This run uses the IHP SG13G2 PDK with a modified .lib file. The gates' delay, capacitance and power values were changed, so the results differ from those of the original IHP SG13G2. The other PDK files (.lef, .gds, wire RC) are unchanged.

`config.mk`:
```
export PLATFORM = ihp-sg13g2
export DESIGN_NAME = keypad_entry_ctrl
export DESIGN_NICKNAME = d
export VERILOG_FILES = /design/src/rtl/keypad_entry_ctrl.sv
export SDC_FILE = /design/constraint.sdc
export NUM_CORES = 1
export LEC_CHECK = 0
export ABC_AREA = 1
export BUFFER_PORTS_ARGS = -buffer_cell sg13g2_buf_2
export CAP_MARGIN = 10
export CORE_AREA = 20 20 83 86
export DETAILED_ROUTE_END_ITERATION = 16
export DIE_AREA = 0 0 103 106
export LIB_FILES = /design/modified/sg13g2_stdcell_typ_1p20V_25C.lib
export PLACE_DENSITY = 0.73
export REMOVE_ABC_BUFFERS = 1
export SYNTH_ARGS = -nofsm -noshare
export SYNTH_HDL_FRONTEND = slang
export SYNTH_SLANG_ARGS = --single-unit
```
`constraint.sdc`:
```
create_clock -name clk -period 0.8 [get_ports clk]
set_input_delay 0.12 -clock clk [delete_from_list [all_inputs] [get_ports clk]]
set_output_delay 0.12 -clock clk [all_outputs]
set_load 0.02 [all_outputs]
```
`src/rtl/keypad_entry_ctrl.sv`:
```
// Keypad entry controller: turns debounced key presses into one-cycle write strobes
// for the four operand digit memories, and sequences a four-strobe clear of all slots.
module keypad_entry_ctrl #(
    parameter logic [3:0] NEXT_CODE  = 4'hA,
    parameter logic [3:0] CLEAR_CODE = 4'hF
) (
    input  logic       clk,
    input  logic       rst,
    input  logic       key_pressed,
    input  logic [3:0] key_code,
    output logic [3:0] digit,
    output logic [3:0] sel,
    output logic [1:0] entry_pos,
    output logic       entry_done,
    output logic       busy
);

    typedef enum logic [3:0] {
        ENT_L1, ENT_L0, ENT_R1, ENT_R0, FULL, CLR0, CLR1, CLR2, CLR3
    } state_t;

    state_t     state, state_n;
    logic       prev_key;
    logic       press;
    logic [3:0] digit_n;
    logic [3:0] sel_n;
    logic [1:0] pos_n;
    logic       done_n;
    logic       busy_n;

    // prev_key resets high so a key held across reset release is not a press
    assign press = key_pressed & ~prev_key;

    always_comb begin
        state_n = state;
        digit_n = digit;
        sel_n   = 4'b0000;
        pos_n   = 2'd0;
        done_n  = 1'b0;
        busy_n  = 1'b0;

        case (state)
            ENT_L1, ENT_L0, ENT_R1, ENT_R0: begin
                if (press) begin
                    if (key_code == CLEAR_CODE) begin
                        state_n = CLR0;
                    end else if (key_code == NEXT_CODE) begin
                        if (state == ENT_L1 || state == ENT_L0)
                            state_n = ENT_R1;
                    end else if (key_code <= 4'd9) begin
                        digit_n = key_code;
                        sel_n   = 4'b0001 << entry_pos;
                        case (state)
                            ENT_L1:  state_n = ENT_L0;
                            ENT_L0:  state_n = ENT_R1;
                            ENT_R1:  state_n = ENT_R0;
                            default: state_n = FULL;
                        endcase
                    end
                end
            end
            FULL: begin
                if (press && key_code == CLEAR_CODE)
                    state_n = CLR0;
            end
            CLR0:    state_n = CLR1;
            CLR1:    state_n = CLR2;
            CLR2:    state_n = CLR3;
            CLR3:    state_n = ENT_L1;
            default: state_n = ENT_L1;
        endcase

        // Outputs are registered, so they are derived from the state being entered
        case (state_n)
            ENT_L1: pos_n = 2'd0;
            ENT_L0: pos_n = 2'd1;
            ENT_R1: pos_n = 2'd2;
            ENT_R0: pos_n = 2'd3;
            FULL: begin
                pos_n  = 2'd3;
                done_n = 1'b1;
            end
            CLR0: begin
                sel_n   = 4'b0001;
                digit_n = 4'd0;
                busy_n  = 1'b1;
            end
            CLR1: begin
                sel_n   = 4'b0010;
                digit_n = 4'd0;
                busy_n  = 1'b1;
            end
            CLR2: begin
                sel_n   = 4'b0100;
                digit_n = 4'd0;
                busy_n  = 1'b1;
            end
            CLR3: begin
                sel_n   = 4'b1000;
                digit_n = 4'd0;
                busy_n  = 1'b1;
            end
            default: pos_n = 2'd0;
        endcase
    end

    always_ff @(posedge clk) begin
        if (rst) begin
            state      <= ENT_L1;
            prev_key   <= 1'b1;
            digit      <= 4'd0;
            sel        <= 4'b0000;
            entry_pos  <= 2'd0;
            entry_done <= 1'b0;
            busy       <= 1'b0;
        end else begin
            state      <= state_n;
            prev_key   <= key_pressed;
            digit      <= digit_n;
            sel        <= sel_n;
            entry_pos  <= pos_n;
            entry_done <= done_n;
            busy       <= busy_n;
        end
    end

endmodule

```
`ihp-sg13g2_excerpts/config.mk`:
```
# Some lines of ihp-sg13g2/config.mk
# The design's config.mk overrides what is set with ?=.
export DONT_USE_CELLS += \
sg13g2_lgcp_1 \
sg13g2_sighold \
sg13g2_slgcp_1 \
sg13g2_dfrbp_2
export MIN_ROUTING_LAYER    ?= Metal2
export MAX_ROUTING_LAYER    ?= Metal5
```
`ihp-sg13g2_excerpts/tech.lef`:
```
# Some lines of ihp-sg13g2/lef/sg13g2_tech.lef
LAYER Metal2
  TYPE ROUTING ;
  DIRECTION VERTICAL ;
  PITCH 0.48 ;
  WIDTH 0.20 ;
END Metal2
LAYER Metal3
  TYPE ROUTING ;
  DIRECTION HORIZONTAL ;
  PITCH 0.42 ;
  WIDTH 0.20 ;
END Metal3
LAYER Metal4
  TYPE ROUTING ;
  DIRECTION VERTICAL ;
  PITCH 0.48 ;
  WIDTH 0.20 ;
END Metal4
LAYER Metal5
  TYPE ROUTING ;
  DIRECTION HORIZONTAL ;
  PITCH 0.42 ;
  WIDTH 0.20 ;
END Metal5
# Some lines of ihp-sg13g2/lef/sg13g2_stdcell.lef
SITE CoreSite
  CLASS CORE ;
  SIZE 0.48 BY 3.78 ;
END CoreSite
```
`ihp-sg13g2_excerpts/setRC.tcl`:
```
# Some lines of ihp-sg13g2/setRC.tcl
# Resistance in kohm and capacitance in pF, per um of wire. Final timing uses extracted values instead.
set_layer_rc -layer Metal2 -resistance 2.53519E-03 -capacitance 1.69121E-04
set_layer_rc -layer Metal3 -resistance 1.54329E-03 -capacitance 1.82832E-04
set_layer_rc -layer Metal4 -resistance 6.31424E-04 -capacitance 1.66454E-04
set_layer_rc -layer Metal5 -resistance 6.84051E-04 -capacitance 8.57431E-05
set_wire_rc -signal -resistance 2.07259E-03 -capacitance 1.73072E-04
set_wire_rc -clock -resistance 2.48603E-03 -capacitance 1.44812E-04
```
`ihp-sg13g2_excerpts/modified/cells.lib`:
```
/* Modified .lib (not the original IHP SG13G2 values) */
/* An excerpt, not the whole library; the values are the modified ones that the flow read. Cells:
   for some kinds of gate, the type with the most total area after synthesis (run 1). Some cells of
   the worst setup path after layout (run 1) are included. Delay tables are given for some arcs of
   that path, cut to the rows and columns near its slews and loads. The other tables are samples,
   cut to their first index points. Other cells, attributes and tables are omitted. */
/* /design/modified/sg13g2_stdcell_typ_1p20V_25C.lib (modified) */
library (sg13g2_stdcell_typ_1p20V_25C) {
  delay_model : table_lookup;
  capacitive_load_unit (1,pf);
  leakage_power_unit : "1pW";
  time_unit : "1ns";
  voltage_unit : "1V";
  nom_voltage : 1.2;
  power_lut_template (POWER_7x7ds1) {
    variable_1 : input_transition_time;
    variable_2 : total_output_net_capacitance;
  }
  lu_table_template (TIMING_DELAY_7x7ds1) {
    variable_1 : input_net_transition;
    variable_2 : total_output_net_capacitance;
  }
  power_lut_template (passive_POWER_7x1ds1) {
    variable_1 : input_transition_time;
  }
  cell (sg13g2_a21oi_1) {
    area : 9.072;
    cell_leakage_power : 156.833;
    pin (Y) {
      direction : "output";
      function : "!((A1*A2)+B1)";
      timing () {
        related_pin : "A1";
        timing_sense : negative_unate;
        timing_type : combinational;
        cell_rise (TIMING_DELAY_7x7ds1) {
          index_1 ("0.0186, 0.0966, 0.174");
          index_2 ("0.001, 0.0234, 0.039");
          values ( \
            "0.0370591, 0.141175, 0.212301", \
            "0.0573918, 0.166818, 0.238279", \
            "0.0685219, 0.188377, 0.260747" \
          );
        }
      }
      internal_power () {
        related_pin : "B1";
        rise_power (POWER_7x7ds1) {
          index_1 ("0.0186, 0.0966");
          index_2 ("0.001, 0.0234");
          values ( \
            "0.0035056, 0.00420504", \
            "0.00341268, 0.00381602" \
          );
        }
      }
    }
    pin (A1) {
      direction : "input";
      capacitance : 0.00268239;
    }
    pin (A2) {
      direction : "input";
      capacitance : 0.00271405;
    }
    pin (B1) {
      direction : "input";
      capacitance : 0.00256168;
    }
  }
  cell (sg13g2_and2_1) {
    area : 9.072;
    cell_leakage_power : 167.884;
    pin (X) {
      direction : "output";
      function : "(A*B)";
      timing () {
        related_pin : "A";
        timing_sense : positive_unate;
        timing_type : combinational;
        cell_rise (TIMING_DELAY_7x7ds1) {
          index_1 ("0.0186, 0.0966");
          index_2 ("0.001, 0.0234");
          values ( \
            "0.0464082, 0.0945574", \
            "0.068941, 0.117772" \
          );
        }
      }
    }
    pin (A) {
      direction : "input";
      capacitance : 0.00274596;
    }
    pin (B) {
      direction : "input";
      capacitance : 0.00273901;
    }
  }
  cell (sg13g2_dfrbpq_1) {
    area : 48.9888;
    cell_leakage_power : 913.824;
    pin (Q) {
      direction : "output";
      function : "IQ";
      timing () {
        related_pin : "CLK";
        timing_sense : non_unate;
        timing_type : rising_edge;
        cell_rise (TIMING_DELAY_7x7ds1) {
          index_1 ("0.0186, 0.0966, 0.174");
          index_2 ("0.0234, 0.039");
          values ( \
            "0.161736, 0.193357", \
            "0.189582, 0.221288", \
            "0.208232, 0.23993" \
          );
        }
      }
    }
    pin (CLK) {
      direction : "input";
      capacitance : 0.00301895;
      internal_power () {
        rise_power (passive_POWER_7x1ds1) {
          index_1 ("0.0186, 0.0966");
          values ( \
            "0.00972118, 0.00938124" \
          );
        }
      }
    }
    pin (D) {
      direction : "input";
      capacitance : 0.00154739;
    }
    pin (RESET_B) {
      direction : "input";
      capacitance : 0.00554446;
    }
    ff (IQ,IQN) {
      clear : "RESET_B'";
      clocked_on : "CLK";
      next_state : "D";
    }
  }
  cell (sg13g2_inv_1) {
    area : 5.4432;
    cell_leakage_power : 101.435;
    pin (Y) {
      direction : "output";
      function : "!(A)";
      timing () {
        related_pin : "A";
        timing_sense : negative_unate;
        timing_type : combinational;
        cell_rise (TIMING_DELAY_7x7ds1) {
          index_1 ("0.0186, 0.0966");
          index_2 ("0.001, 0.0234");
          values ( \
            "0.0166574, 0.0687665", \
            "0.0322651, 0.103177" \
          );
        }
        cell_fall (TIMING_DELAY_7x7ds1) {
          index_1 ("0.0186, 0.0966, 0.174");
          index_2 ("0.001, 0.0234");
          values ( \
            "0.0161059, 0.05844", \
            "0.0321442, 0.0954585", \
            "0.0408295, 0.123035" \
          );
        }
      }
    }
    pin (A) {
      direction : "input";
      capacitance : 0.00341227;
    }
  }
  cell (sg13g2_nand2_1) {
    area : 7.2576;
    cell_leakage_power : 91.8075;
    pin (Y) {
      direction : "output";
      function : "!(A*B)";
      timing () {
        related_pin : "B";
        timing_sense : negative_unate;
        timing_type : combinational;
        cell_fall (TIMING_DELAY_7x7ds1) {
          index_1 ("0.0186, 0.0966");
          index_2 ("0.001, 0.0234");
          values ( \
            "0.0252438, 0.092286", \
            "0.04298, 0.118843" \
          );
        }
      }
      internal_power () {
        related_pin : "B";
        rise_power (POWER_7x7ds1) {
          index_1 ("0.0186, 0.0966");
          index_2 ("0.001, 0.0234, 0.039");
          values ( \
            "0.00249359, 0.0026822, 0.00265065", \
            "0.00229858, 0.00250818, 0.00251482" \
          );
        }
      }
    }
    pin (A) {
      direction : "input";
      capacitance : 0.00317452;
    }
    pin (B) {
      direction : "input";
      capacitance : 0.00327593;
    }
  }
  cell (sg13g2_nand2_2) {
    area : 10.8864;
    pin (Y) {
      direction : "output";
      function : "!(A*B)";
      timing () {
        related_pin : "A";
        timing_sense : negative_unate;
        timing_type : combinational;
        cell_fall (TIMING_DELAY_7x7ds1) {
          index_1 ("0.0186, 0.0966, 0.174");
          index_2 ("0.001, 0.0468");
          values ( \
            "0.0199865, 0.0925106", \
            "0.0350382, 0.122317", \
            "0.0435308, 0.148207" \
          );
        }
      }
    }
    pin (A) {
      direction : "input";
      capacitance : 0.00615078;
    }
    pin (B) {
      direction : "input";
      capacitance : 0.00628444;
    }
  }
  cell (sg13g2_nor2_2) {
    area : 10.8864;
    cell_leakage_power : 330.063;
    pin (Y) {
      direction : "output";
      function : "!(A+B)";
      timing () {
        related_pin : "A";
        timing_sense : negative_unate;
        timing_type : combinational;
        cell_rise (TIMING_DELAY_7x7ds1) {
          index_1 ("0.0186, 0.0966, 0.174");
          index_2 ("0.001, 0.0234, 0.039");
          values ( \
            "0.0338794, 0.0913346, 0.130342", \
            "0.0539462, 0.117732, 0.157424", \
            "0.0641477, 0.138228, 0.180235" \
          );
        }
      }
    }
    pin (A) {
      direction : "input";
      capacitance : 0.00510692;
    }
    pin (B) {
      direction : "input";
      capacitance : 0.0049318;
    }
  }
  cell (sg13g2_o21ai_1) {
    area : 9.072;
    cell_leakage_power : 132.972;
    pin (Y) {
      direction : "output";
      function : "!((A1+A2)*B1)";
      timing () {
        related_pin : "A1";
        timing_sense : negative_unate;
        timing_type : combinational;
        cell_rise (TIMING_DELAY_7x7ds1) {
          index_1 ("0.0186, 0.0966");
          index_2 ("0.001, 0.0234");
          values ( \
            "0.0541416, 0.181138", \
            "0.0772321, 0.207386" \
          );
        }
      }
    }
    pin (A1) {
      direction : "input";
      capacitance : 0.00323669;
    }
    pin (A2) {
      direction : "input";
      capacitance : 0.00320698;
    }
    pin (B1) {
      direction : "input";
      capacitance : 0.00308124;
    }
  }
  cell (sg13g2_or2_1) {
    area : 9.072;
    cell_leakage_power : 160.853;
    pin (X) {
      direction : "output";
      function : "(A+B)";
      timing () {
        related_pin : "A";
        timing_sense : positive_unate;
        timing_type : combinational;
        cell_rise (TIMING_DELAY_7x7ds1) {
          index_1 ("0.0186, 0.0966");
          index_2 ("0.001, 0.0234, 0.039");
          values ( \
            "0.0360747, 0.0782982, 0.106095", \
            "0.0598595, 0.102418, 0.130249" \
          );
        }
      }
    }
    pin (A) {
      direction : "input";
      capacitance : 0.00244406;
    }
    pin (B) {
      direction : "input";
      capacitance : 0.00227415;
    }
  }
  cell (sg13g2_tiehi) {
    area : 7.2576;
    cell_leakage_power : 103.938;
    pin (L_HI) {
      direction : "output";
      function : "1";
    }
  }
}
```
The following results are with the modified .lib, not the original.
# Word-level counts from Yosys, hierarchy flattened
# Cells that the tools add are included.
[op_classes]
shift = 1
eq_ne = 17
n_bitwise = 4
reduce_logical = 8
mux = 17
magnitude_cmp = 1
[op_table]
columns = ["op", "count"]
rows = [
  ["2-to-1 mux 4 bit", 11],
  ["== test 4 x 3 -> 1 bit, second input constant", 8],
  ["one-hot mux 4 bit (5 select lines)", 1],
  ["== test 4 x 2 -> 1 bit, second input constant", 4],
  ["one-hot mux 4 bit (4 select lines)", 1],
  ["== test 4 bit, second input constant", 3],
  ["one-hot mux 3 bit (3 select lines)", 1],
  ["== test 4 x 1 -> 1 bit, second input constant", 2],
  ["OR reduction 4 bit", 2],
  ["one-hot mux 2 bit (3 select lines)", 1],
  ["AND reduction 5 bit", 1],
  ["OR reduction 5 bit", 1],
  ["less-or-equal comparator 4 bit, second input constant", 1],
  ["zero test 4 bit", 1],
  ["<< shifter 1 x 2 -> 4 bit, first input constant", 1],
  ["NOT 1 bit", 3],
  ["2-to-1 mux 1 bit", 2],
  ["OR reduction 2 bit", 1],
  ["AND 1 bit", 1],
  ["logical AND 1 bit", 1],
  ["logical OR 1 bit", 1],
]
[word_totals]
output_inout_bits = 12
word_cells = 55
regBits = 17
inputBits = 7

# Longest topological paths before layout
# Gate-level depths: netlist (run 1).
[depth]
depth_word = 10
ltp_mapped = 10
mapped_depth_nobuf = 10

# Worst setup path after synthesis (run 1)
# OpenSTA, ideal clock, no wires.
[synth_timing]
kind = "register to register"
startpoint = "reg state[2]"
endpoint = "reg entry_pos[0]"
setup_ps = 85
path_buffers = 0
slack_ps = 174
t_arrival_ps = 541
required_ps = 715
synth_period_minus_slack_ps = 626
stages_incl_launch_ff = 11
cell_sequence = "dfrbpq_1 -> nor2_2 -> inv_2 -> nor2_2 -> nand2_2 -> o21ai_1 -> nand2_2 -> nand2_2 -> nor2_2 -> nand2_2 -> nand2_1"
[synth_between]
elab_chain_len = 10
elab_cells_between_ends = 24
cone_classes = "11 x eq/ne; 9 x mux; 4 x reduce/logical"
[synth_lines]
columns = ["item", "line_no", "rtl"]
rows = [
  ["start, declared", "22", "state_t state, state_n;"],
  ["start signal, assigned", "117", "state <= state_n;"],
  ["== test 4 x 2 -> 1 bit (tied with other cells)", "42, 53", ""],
  ["one-hot mux 3 bit (3 select lines) / logical OR 1 bit (equally long branches)", "53, 48", ""],
  ["2-to-1 mux 4 bit, on equally long branches", "50, 48", ""],
  ["2-to-1 mux 4 bit", "47", "end else if (key_code == NEXT_CODE) begin"],
  ["2-to-1 mux 4 bit", "45", "if (key_code == CLEAR_CODE) begin"],
  ["2-to-1 mux 4 bit", "44", "if (press) begin"],
  ["one-hot mux 4 bit (5 select lines) *", "42", "case (state)"],
  ["== test 4 x 3 -> 1 bit / == test 4 x 2 -> 1 bit (equally long branches)", "74", "case (state_n)"],
  ["OR reduction 2 bit (no line)", "--", ""],
  ["one-hot mux 2 bit (3 select lines) *", "74", ""],
  ["end signal, assigned", "121", "entry_pos <= pos_n;"],
  ["end, declared", "13", "output logic [1:0] entry_pos,"],
]
# Mark *: on every way between the ends. The rest lies on a longest branch, timed or not.
# A chain may end at the register's enable or synchronous reset.

# Worst setup path in the final report (run 1)
[layout_timing]
startpoint = "reg state[0]"
endpoint = "reg entry_done"
[layout_between]
elab_chain_len = 9
elab_cells_between_ends = 20
cone_classes = "8 x eq/ne; 9 x mux; 3 x reduce/logical"
[layout_lines]
columns = ["item", "line_no", "rtl"]
rows = [
  ["== test 4 x 2 -> 1 bit (tied with other cells)", "42, 53", ""],
  ["one-hot mux 3 bit (3 select lines) / logical OR 1 bit (equally long branches)", "53, 48", ""],
  ["2-to-1 mux 4 bit, on equally long branches", "50, 48", ""],
  ["2-to-1 mux 4 bit", "47", ""],
  ["2-to-1 mux 4 bit", "45", ""],
  ["2-to-1 mux 4 bit", "44", ""],
  ["one-hot mux 4 bit (5 select lines) *", "42", ""],
  ["== test 4 x 3 -> 1 bit *", "74", ""],
  ["2-to-1 mux 1 bit *", "74", ""],
  ["end signal, assigned", "122", "entry_done <= done_n;"],
  ["end, declared", "14", "output logic entry_done,"],
]
# Marked as above.

# Cells and area after synthesis (run 1), for the excerpt's cell types
[synth_cells_by_type]
columns = ["cell_type", "count", "total_area_um2"]
rows = [
  ["dfrbpq_1", 17, 832.8],
  ["nand2_1", 27, 196.0],
  ["a21oi_1", 14, 127.0],
  ["inv_1", 15, 81.6],
  ["nand2_2", 7, 76.2],
  ["nor2_2", 3, 32.7],
  ["and2_1", 2, 18.1],
  ["o21ai_1", 1, 9.1],
  ["or2_1", 1, 9.1],
  ["tiehi", 1, 7.3],
  ["other types (9)", 23, 215.9],
  ["total", 111, 1605.7],
]

# Slew, load and delay along the final worst setup path (run 1)
# Loads are pin plus wire capacitance. Wire resistance can move a delay away from a plain table lookup.
[layout_launch]
kind = "register to register"
launch_clk_at_ns = 0.1198
[layout_arcs]
columns = ["cell_type", "arc", "edges", "input_wire_delay_ns", "in_slew_ns", "fanout", "output_load_pF", "cell_delay_ns"]
rows = [
  ["dfrbpq_1", "CLK -> Q", "rise -> rise", 0.0000, 0.0406, 5, 0.0274, 0.1773],
  ["nand2_1", "B -> Y", "rise -> fall", 0.0005, 0.0852, 3, 0.0134, 0.0816],
  ["nand2_1", "B -> Y", "fall -> rise", 0.0001, 0.0650, 1, 0.0045, 0.0385],
  ["inv_1", "A -> Y", "rise -> fall", 0.0000, 0.0287, 2, 0.0080, 0.0323],
  ["nand2_1", "A -> Y", "fall -> rise", 0.0001, 0.0257, 1, 0.0040, 0.0241],
  ["nand3_1", "A -> Y", "rise -> fall", 0.0000, 0.0230, 2, 0.0103, 0.0734],
  ["nand2_1", "A -> Y", "fall -> rise", 0.0001, 0.0760, 1, 0.0079, 0.0453],
  ["nand2_2", "A -> Y", "rise -> fall", 0.0000, 0.0366, 2, 0.0096, 0.0378],
  ["nor2_2", "A -> Y", "fall -> rise", 0.0001, 0.0350, 1, 0.0079, 0.0562],
  ["nand2_2", "A -> Y", "rise -> fall", 0.0001, 0.0443, 3, 0.0129, 0.0451],
  ["inv_1", "A -> Y", "fall -> rise", 0.0001, 0.0378, 1, 0.0023, 0.0237],
]
[layout_capture]
t_arrival_ns = 0.7563
required_ns = 0.8386
slack_ns = 0.0823

The following results are with the modified .lib, not the original.
==> flow_metrics.env, run 1 <==
export IMPL_final_max_slew_violation_count=0
export IMPL_r2r_end="entry_done"
export IMPL_detailed_place_hpwl_mm=2.125
export IMPL_clock_sinks=17
export IMPL_cts_setup_buffers=0
export IMPL_status="finished, final reports clean"
export IMPL_skew_ns=0.008912
export IMPL_grt_usage_pct=3.863
export IMPL_area_delta_synth_final_pct=21.69
export IMPL_ant_nets=0
export IMPL_synthTopCellsByCount="27 x nand2_1, 17 x dfrbpq_1, 15 x inv_1"
export IMPL_r2r_start="state[0]"
export IMPL_yosysUniqueCellTypes=19
export IMPL_internal_power_mw=1.205
export IMPL_setup_violations_final=0
export IMPL_timing_max_cap_violations=0
export IMPL_whs_ns=0.1053
export IMPL_syn_cell_area_um2=1606
export IMPL_core_um2=3774
export IMPL_hold_viol=0
export IMPL_hold_class="in2reg"
export IMPL_timing_worst_setup_path_type="reg2reg"
export IMPL_p_clk_share_pct=22.4
export IMPL_ys_warnings_count=1
export IMPL_synth_ff_type="dfrbpq_1"
export IMPL_p_leak_nw=208.0
export IMPL_ir_worst_vdd_mv=5.659
export IMPL_cts_hold_fix_buffers=0
export IMPL_max_slew_margin_pct=94.83
export IMPL_p_sw_mw=0.3149
export IMPL_reg2reg_depth=10
export IMPL_drt_initial_drc_count=51
export IMPL_grt_pass1_vias=787
export IMPL_synth_seq_area_share_pct=51.86
export IMPL_swShare_pct=20.72
export IMPL_grt_max_degree=9
export IMPL_power_total_mw=1.520
export IMPL_die_area_um2=10920
export IMPL_ios=19
export IMPL_utilization_pct=51.78
export IMPL_place_gp_congestion=0.4678
export IMPL_die_height_um=106
export IMPL_cts_root_buf="buf_2"
export IMPL_tns_ns=0
export IMPL_rsz0062_at_grt="false"
export IMPL_drive_gt1_share_pct=24.68
export IMPL_cp_start_kind="flop"
export IMPL_cts_tree="built"
export IMPL_taps=0
export IMPL_die_w_um=103
export IMPL_htreeDepth=2
export IMPL_grt_pass1_wl_mm=4.608
export IMPL_power_frac_comb_pct=8.9
export IMPL_hold_path_depth=2
export IMPL_p_seq_share_pct=68.7
export IMPL_vias=774
export IMPL_synth_largest_area_cell="dfrbpq_1"
export IMPL_drt_total_wl_mm=2.732
export IMPL_yosys_cell_count_top_type="nand2_1"
export IMPL_max_clock_freq_mhz=1393
export IMPL_hold_path_startpoint="key_pressed"
export IMPL_drc=0
export IMPL_endpoint_kind="flop"
export IMPL_period_needed_ns=0.7177
export IMPL_synth_seq_cells=17
export IMPL_tightest_slew_ns=0.1297
export IMPL_io_buffers=18
export IMPL_numCtsBuffers=5
export IMPL_multiInputGateArea_um2=669.5
export IMPL_antenna_found_initial=0
export IMPL_ys_top_cells_by_area="dfrbpq_1 52%, nand2_1 12%, a21oi_1 7.9%"
export IMPL_regArea_um2=832.8
export IMPL_r2r_slack_ns=0.08
export IMPL_fanout_violations=0
export IMPL_p_per_area_nw_per_um2=777.8
export IMPL_arrival_ns=0.76
export IMPL_diodes=0
export IMPL_yosys_area_top_type_share_pct=51.86
export IMPL_fin_nets=160
export IMPL_rows=16
export IMPL_cts_buffer_depth=2
export IMPL_dr_pass1_iters=4
export IMPL_clk_latency_ns=0.13
export IMPL_worstPathMaxFanout=5
export IMPL_wl_per_cell_um=17.74
export IMPL_start_util_pct=42.55
export IMPL_cts_repair_resized=0
export IMPL_synth_avg_cell_area_um2=14.47
export IMPL_overflow=0
export IMPL_min_period_over_period_pct=89.71
export IMPL_critical_path_required_ns=0.84
export IMPL_holdPathEnd="prev_key"
export IMPL_clk_pin_slew_ns=0.05
export IMPL_fillers=230
export IMPL_viasPerCell=5.026
export IMPL_syn_inst=111
through the flow:
stage / cell area [um2] / instances / worst slack [ns]
finish: 1954 / 154 / 0.08229
global route: 1954 / 154 / 0.01927
CTS: 1954 / 154 / 0.09419
detailed placement: 1892 / 146 / 0.09270
global placement: 1892 / 146 / 0.1017
floorplan: 1722 / 127 / 0.1741
cell families after synthesis:
kind of cell | Yosys count | share of synthesized area, %
other | 1 | 0.4520
AND/OR/NAND/NOR | 60 | 32.32
AO/OA/AOI/OAI | 16 | 9.379
flip-flops | 17 | 51.86
buffers and inverters | 17 | 5.989
layout by cell type (no fill, tap or decap), drive strengths merged, types with 2 or more instances in the layout:
cell type	Yosys	layout
nand3	10	10
nand2b	3	3
buf	0	24
tiehi	1	17
inv	17	20
a21oi	15	15
nor3	2	2
and2	2	2
nand2	34	34
dfrbpq	17	17
nor2	7	7
power groups by stage:
| stage | logic (mW) | registers (mW) | clock network, mW |
|---|---|---|---|
| floorplan | 0.0849 | 1.06 | 0 |
| global placement | 0.132 | 1.06 | 0 |
| detailed placement | 0.134 | 1.06 | 0 |
| CTS | 0.134 | 1.04 | 0.346 |
| global route | 0.152 | 1.04 | 0.380 |
| finish | 0.135 | 1.04 | 0.341 |
worst max-delay path by stage:
| stage | start | end | slack (ns) | depth (start not counted) |
|---|---|---|---|---|
| 2_1_floorplan | state[2] | entry_pos[0] | 0.17 | 10 |
| 3_3_place_gp | key_code[3] | entry_done | 0.10 | 10 |
| 3_5_place_dp | key_code[3] | entry_pos[0] | 0.09 | 11 |
| 4_1_cts | state[0] | entry_done | 0.09 | 10 |
| 5_1_grt | state[0] | entry_pos[0] | 0.02 | 10 |
| 6_report | state[0] | entry_done | 0.08 | 10 |
registers in the layout, summed over array words and instances (netlist names):
name	count
busy	1
digit	4
entry_done	1
entry_pos	2
prev_key	1
sel	4
state	4
worst max-delay path, stage by stage (launching register included):
cell and delay [ns]:
dfrbpq_1 0.18, nand2_1 0.08, nand2_1 0.04, inv_1 0.03, nand2_1 0.02, nand3_1 0.07
nand2_1 0.05, nand2_2 0.04, nor2_2 0.06, nand2_2 0.05, inv_1 0.02
layout make-up:
type,count,share of cell area [%]
Tie cell,17,6.314
Inverter,17,4.921
Multi-Input combinational cell,76,34.26
Sequential cell,17,42.62
Clock inverter,3,0.8357
Clock buffer,5,2.321
Timing Repair Buffer,19,8.728
layer usage:
metal   share of wire, %  wire length (um)  vias up  track usage (%)
Metal1                 -                 -      430                -
Metal2                60              1642      328            11.36
Metal3                38              1045       16            5.069
Metal4               1.6                45        0                0
Metal5                 0                 0        -                0
Note: power is estimated with default switching activity, not from simulation.
==> run 2: changes to the inputs <==
Settings changed: GPL_TIMING_DRIVEN set to 0.
Clock period 0.8 ns to 0.91 ns, I/O delays scaled along.
The following results are with the modified .lib, not the original.
==> run 2 against run 1 <==
Compared with the run above:
- sequential share of layout area is the same
- design area is the same
- first-iteration DRC count shrank 39%
- highest routed layer unchanged
- global-route usage is 0.077 points higher
- register-to-register slack better by 0.10 ns
- setup slack better by 0.10 ns
- total power is 12% lower
- critical path type unchanged
- routed wire length rose by 2.2%
- cell count stayed put
- die area did not move
- fmax decreased by 1.4%
==> flow_metrics.env, run 2 (synthesis results as in run 1) <==
export IMPL_status="finished, final reports clean"
export IMPL_core_um2=3774
export IMPL_tns_ns=0
export IMPL_grt_pass1_vias=771
export IMPL_antenna_found_initial=0
export IMPL_ant_nets=0
export IMPL_p_seq_share_pct=69.0
export IMPL_r2r_start="state[2]"
export IMPL_final_common_cell="nand2_1"
export IMPL_ios=19
export IMPL_fillers=235
export IMPL_clk_pin_slew_ns=0.04
export IMPL_hold_class="in2reg"
export IMPL_hold_viol=0
export IMPL_place_gp_congestion=0.4704
export IMPL_cts_tree="built"
export IMPL_endpoint_kind="flop"
export IMPL_post_place_ws_ns=0.1605
export IMPL_drt_total_wl_mm=2.791
export IMPL_arrival_ns=0.77
export IMPL_p_clk_share_pct=22.0
export IMPL_detailed_place_hpwl_mm=2.279
export IMPL_r2r_end="entry_pos[1]"
export IMPL_timing_max_cap_violations=0
export IMPL_dr_wl_metal3_mm=1.024
export IMPL_taps=0
export IMPL_max_clock_freq_mhz=1374
export IMPL_ir_worst_vdd_mv=4.747
export IMPL_htreeDepth=2
export IMPL_p_sw_mw=0.2708
export IMPL_area_delta_synth_final_pct=21.69
export IMPL_cts_root_buf="buf_2"
export IMPL_drt_initial_drc_count=31
export IMPL_clock_sinks=17
export IMPL_hold_path_startpoint="rst"
export IMPL_max_slew_margin_pct=95.49
export IMPL_overflow=0
export IMPL_cts_repair_resized=0
export IMPL_start_util_pct=42.55
export IMPL_viasPerCell=5.000
export IMPL_swShare_pct=20.35
export IMPL_dpl_cell_area_um2=1892
export IMPL_setup_slack_ns=0.1824
export IMPL_vias=770
export IMPL_routedLengthmetal2_mm=1.706
export IMPL_fanout_violations=0
export IMPL_cts_hold_fix_buffers=0
export IMPL_regArea_um2=832.8
export IMPL_numCtsBuffers=5
export IMPL_internal_power_mw=1.059
export IMPL_setup_violations_final=0
export IMPL_drive_gt1_share_pct=24.68
export IMPL_tightest_slew_ns=0.1132
export IMPL_critical_path_required_ns=0.95
export IMPL_wl_per_cell_um=18.12
export IMPL_design_area_um2=1954
export IMPL_hold_path_depth=2
export IMPL_r2r_slack_ns=0.18
export IMPL_drc=0
export IMPL_holdPathEnd="state[3]"
export IMPL_largestRegisters="digit: 4 flops, sel: 4 flops, state: 4 flops"
export IMPL_multiInputGateArea_um2=669.5
export IMPL_grt_usage_pct=3.940
export IMPL_whs_ns=0.1109
export IMPL_timing_worst_setup_path_type="reg2reg"
export IMPL_period_needed_ns=0.7276
export IMPL_cts_setup_buffers=0
export IMPL_p_leak_nw=204.4
export IMPL_p_per_area_nw_per_um2=680.8
export IMPL_power_frac_comb_pct=9.1
export IMPL_cts_buffer_depth=2
export IMPL_io_buffers=18
export IMPL_fin_nets=160
export IMPL_clk_latency_ns=0.13
export IMPL_die_w_um=103
export IMPL_dr_pass1_iters=4
export IMPL_rows=16
export IMPL_skew_ns=0.008513
export IMPL_rsz0062_at_grt="false"
export IMPL_diodes=0
export IMPL_wl_metal4_um=60
export IMPL_final_max_slew_violation_count=0
export IMPL_die_height_um=106
export IMPL_grt_max_degree=9
export IMPL_mostFrequentLayoutCells="27 x nand2_1, 23 x buf_2, 18 x inv_1"
export IMPL_cp_start_kind="flop"
export IMPL_worstPathMaxFanout=6
export IMPL_min_period_over_period_pct=79.96
export IMPL_grt_pass1_wl_mm=4.579
export IMPL_reg2reg_depth=10
export IMPL_die_area_um2=10920
export IMPL_power_total_mw=1.330
run 2: cell counts in the layout (fill, tap and decap cells not counted):
Identical to the previous run, type by type.
run 2: worst max-delay path by stage:
stage	cells after the start	to	startpoint	slack, ns
5_1_grt	10	entry_pos[0]	state[2]	0.12
6_report	10	entry_pos[1]	state[2]	0.18
3_3_place_gp	11	entry_pos[0]	key_code[3]	0.19
2_1_floorplan	10	entry_pos[0]	state[2]	0.28
4_1_cts	10	entry_pos[1]	state[2]	0.19
3_5_place_dp	11	entry_pos[1]	key_code[3]	0.16
run 2: cell type report:
class                      instances  area share, %
timing repair buffer              19          8.728
inverter                          17          4.921
multi-input combinational         76          34.26
tie                               17          6.314
clock inverter                     3         0.8357
sequential                        17          42.62
clock buffer                       5          2.321
run 2: routing by layer:
layer,part of all wire [%],track usage (%)
Metal5,0,0
Metal3,37,5.332
Metal2,61,11.36
Metal4,2.1,0
run 2: stage by stage:
stage                     util (%)  std cells
after floorplan                  -        127
after global placement       49.95        145
after detailed placement     50.14        146
after CTS                    51.78        154
after global routing         51.78        154
final                        51.78        154
run 2: critical path, stage by stage, from the launching register on:
cell and delay, ns:
dfrbpq_1 0.15, nor2_2 0.08, inv_2 0.04, nor2_2 0.06, nand2_2 0.09, o21ai_1 0.06
nand2_2 0.06, nand2_2 0.03, nor2_2 0.03, nand2_2 0.03, nand2_1 0.03
run 2: power by group through the flow:
stage	combinational (mW)	clock (mW)	sequential, mW
after global routing	0.134	0.340	0.917
after floorplan	0.0747	0	0.934
after CTS	0.120	0.304	0.917
after global placement	0.115	0	0.927
after detailed placement	0.119	0	0.928
final	0.121	0.292	0.917
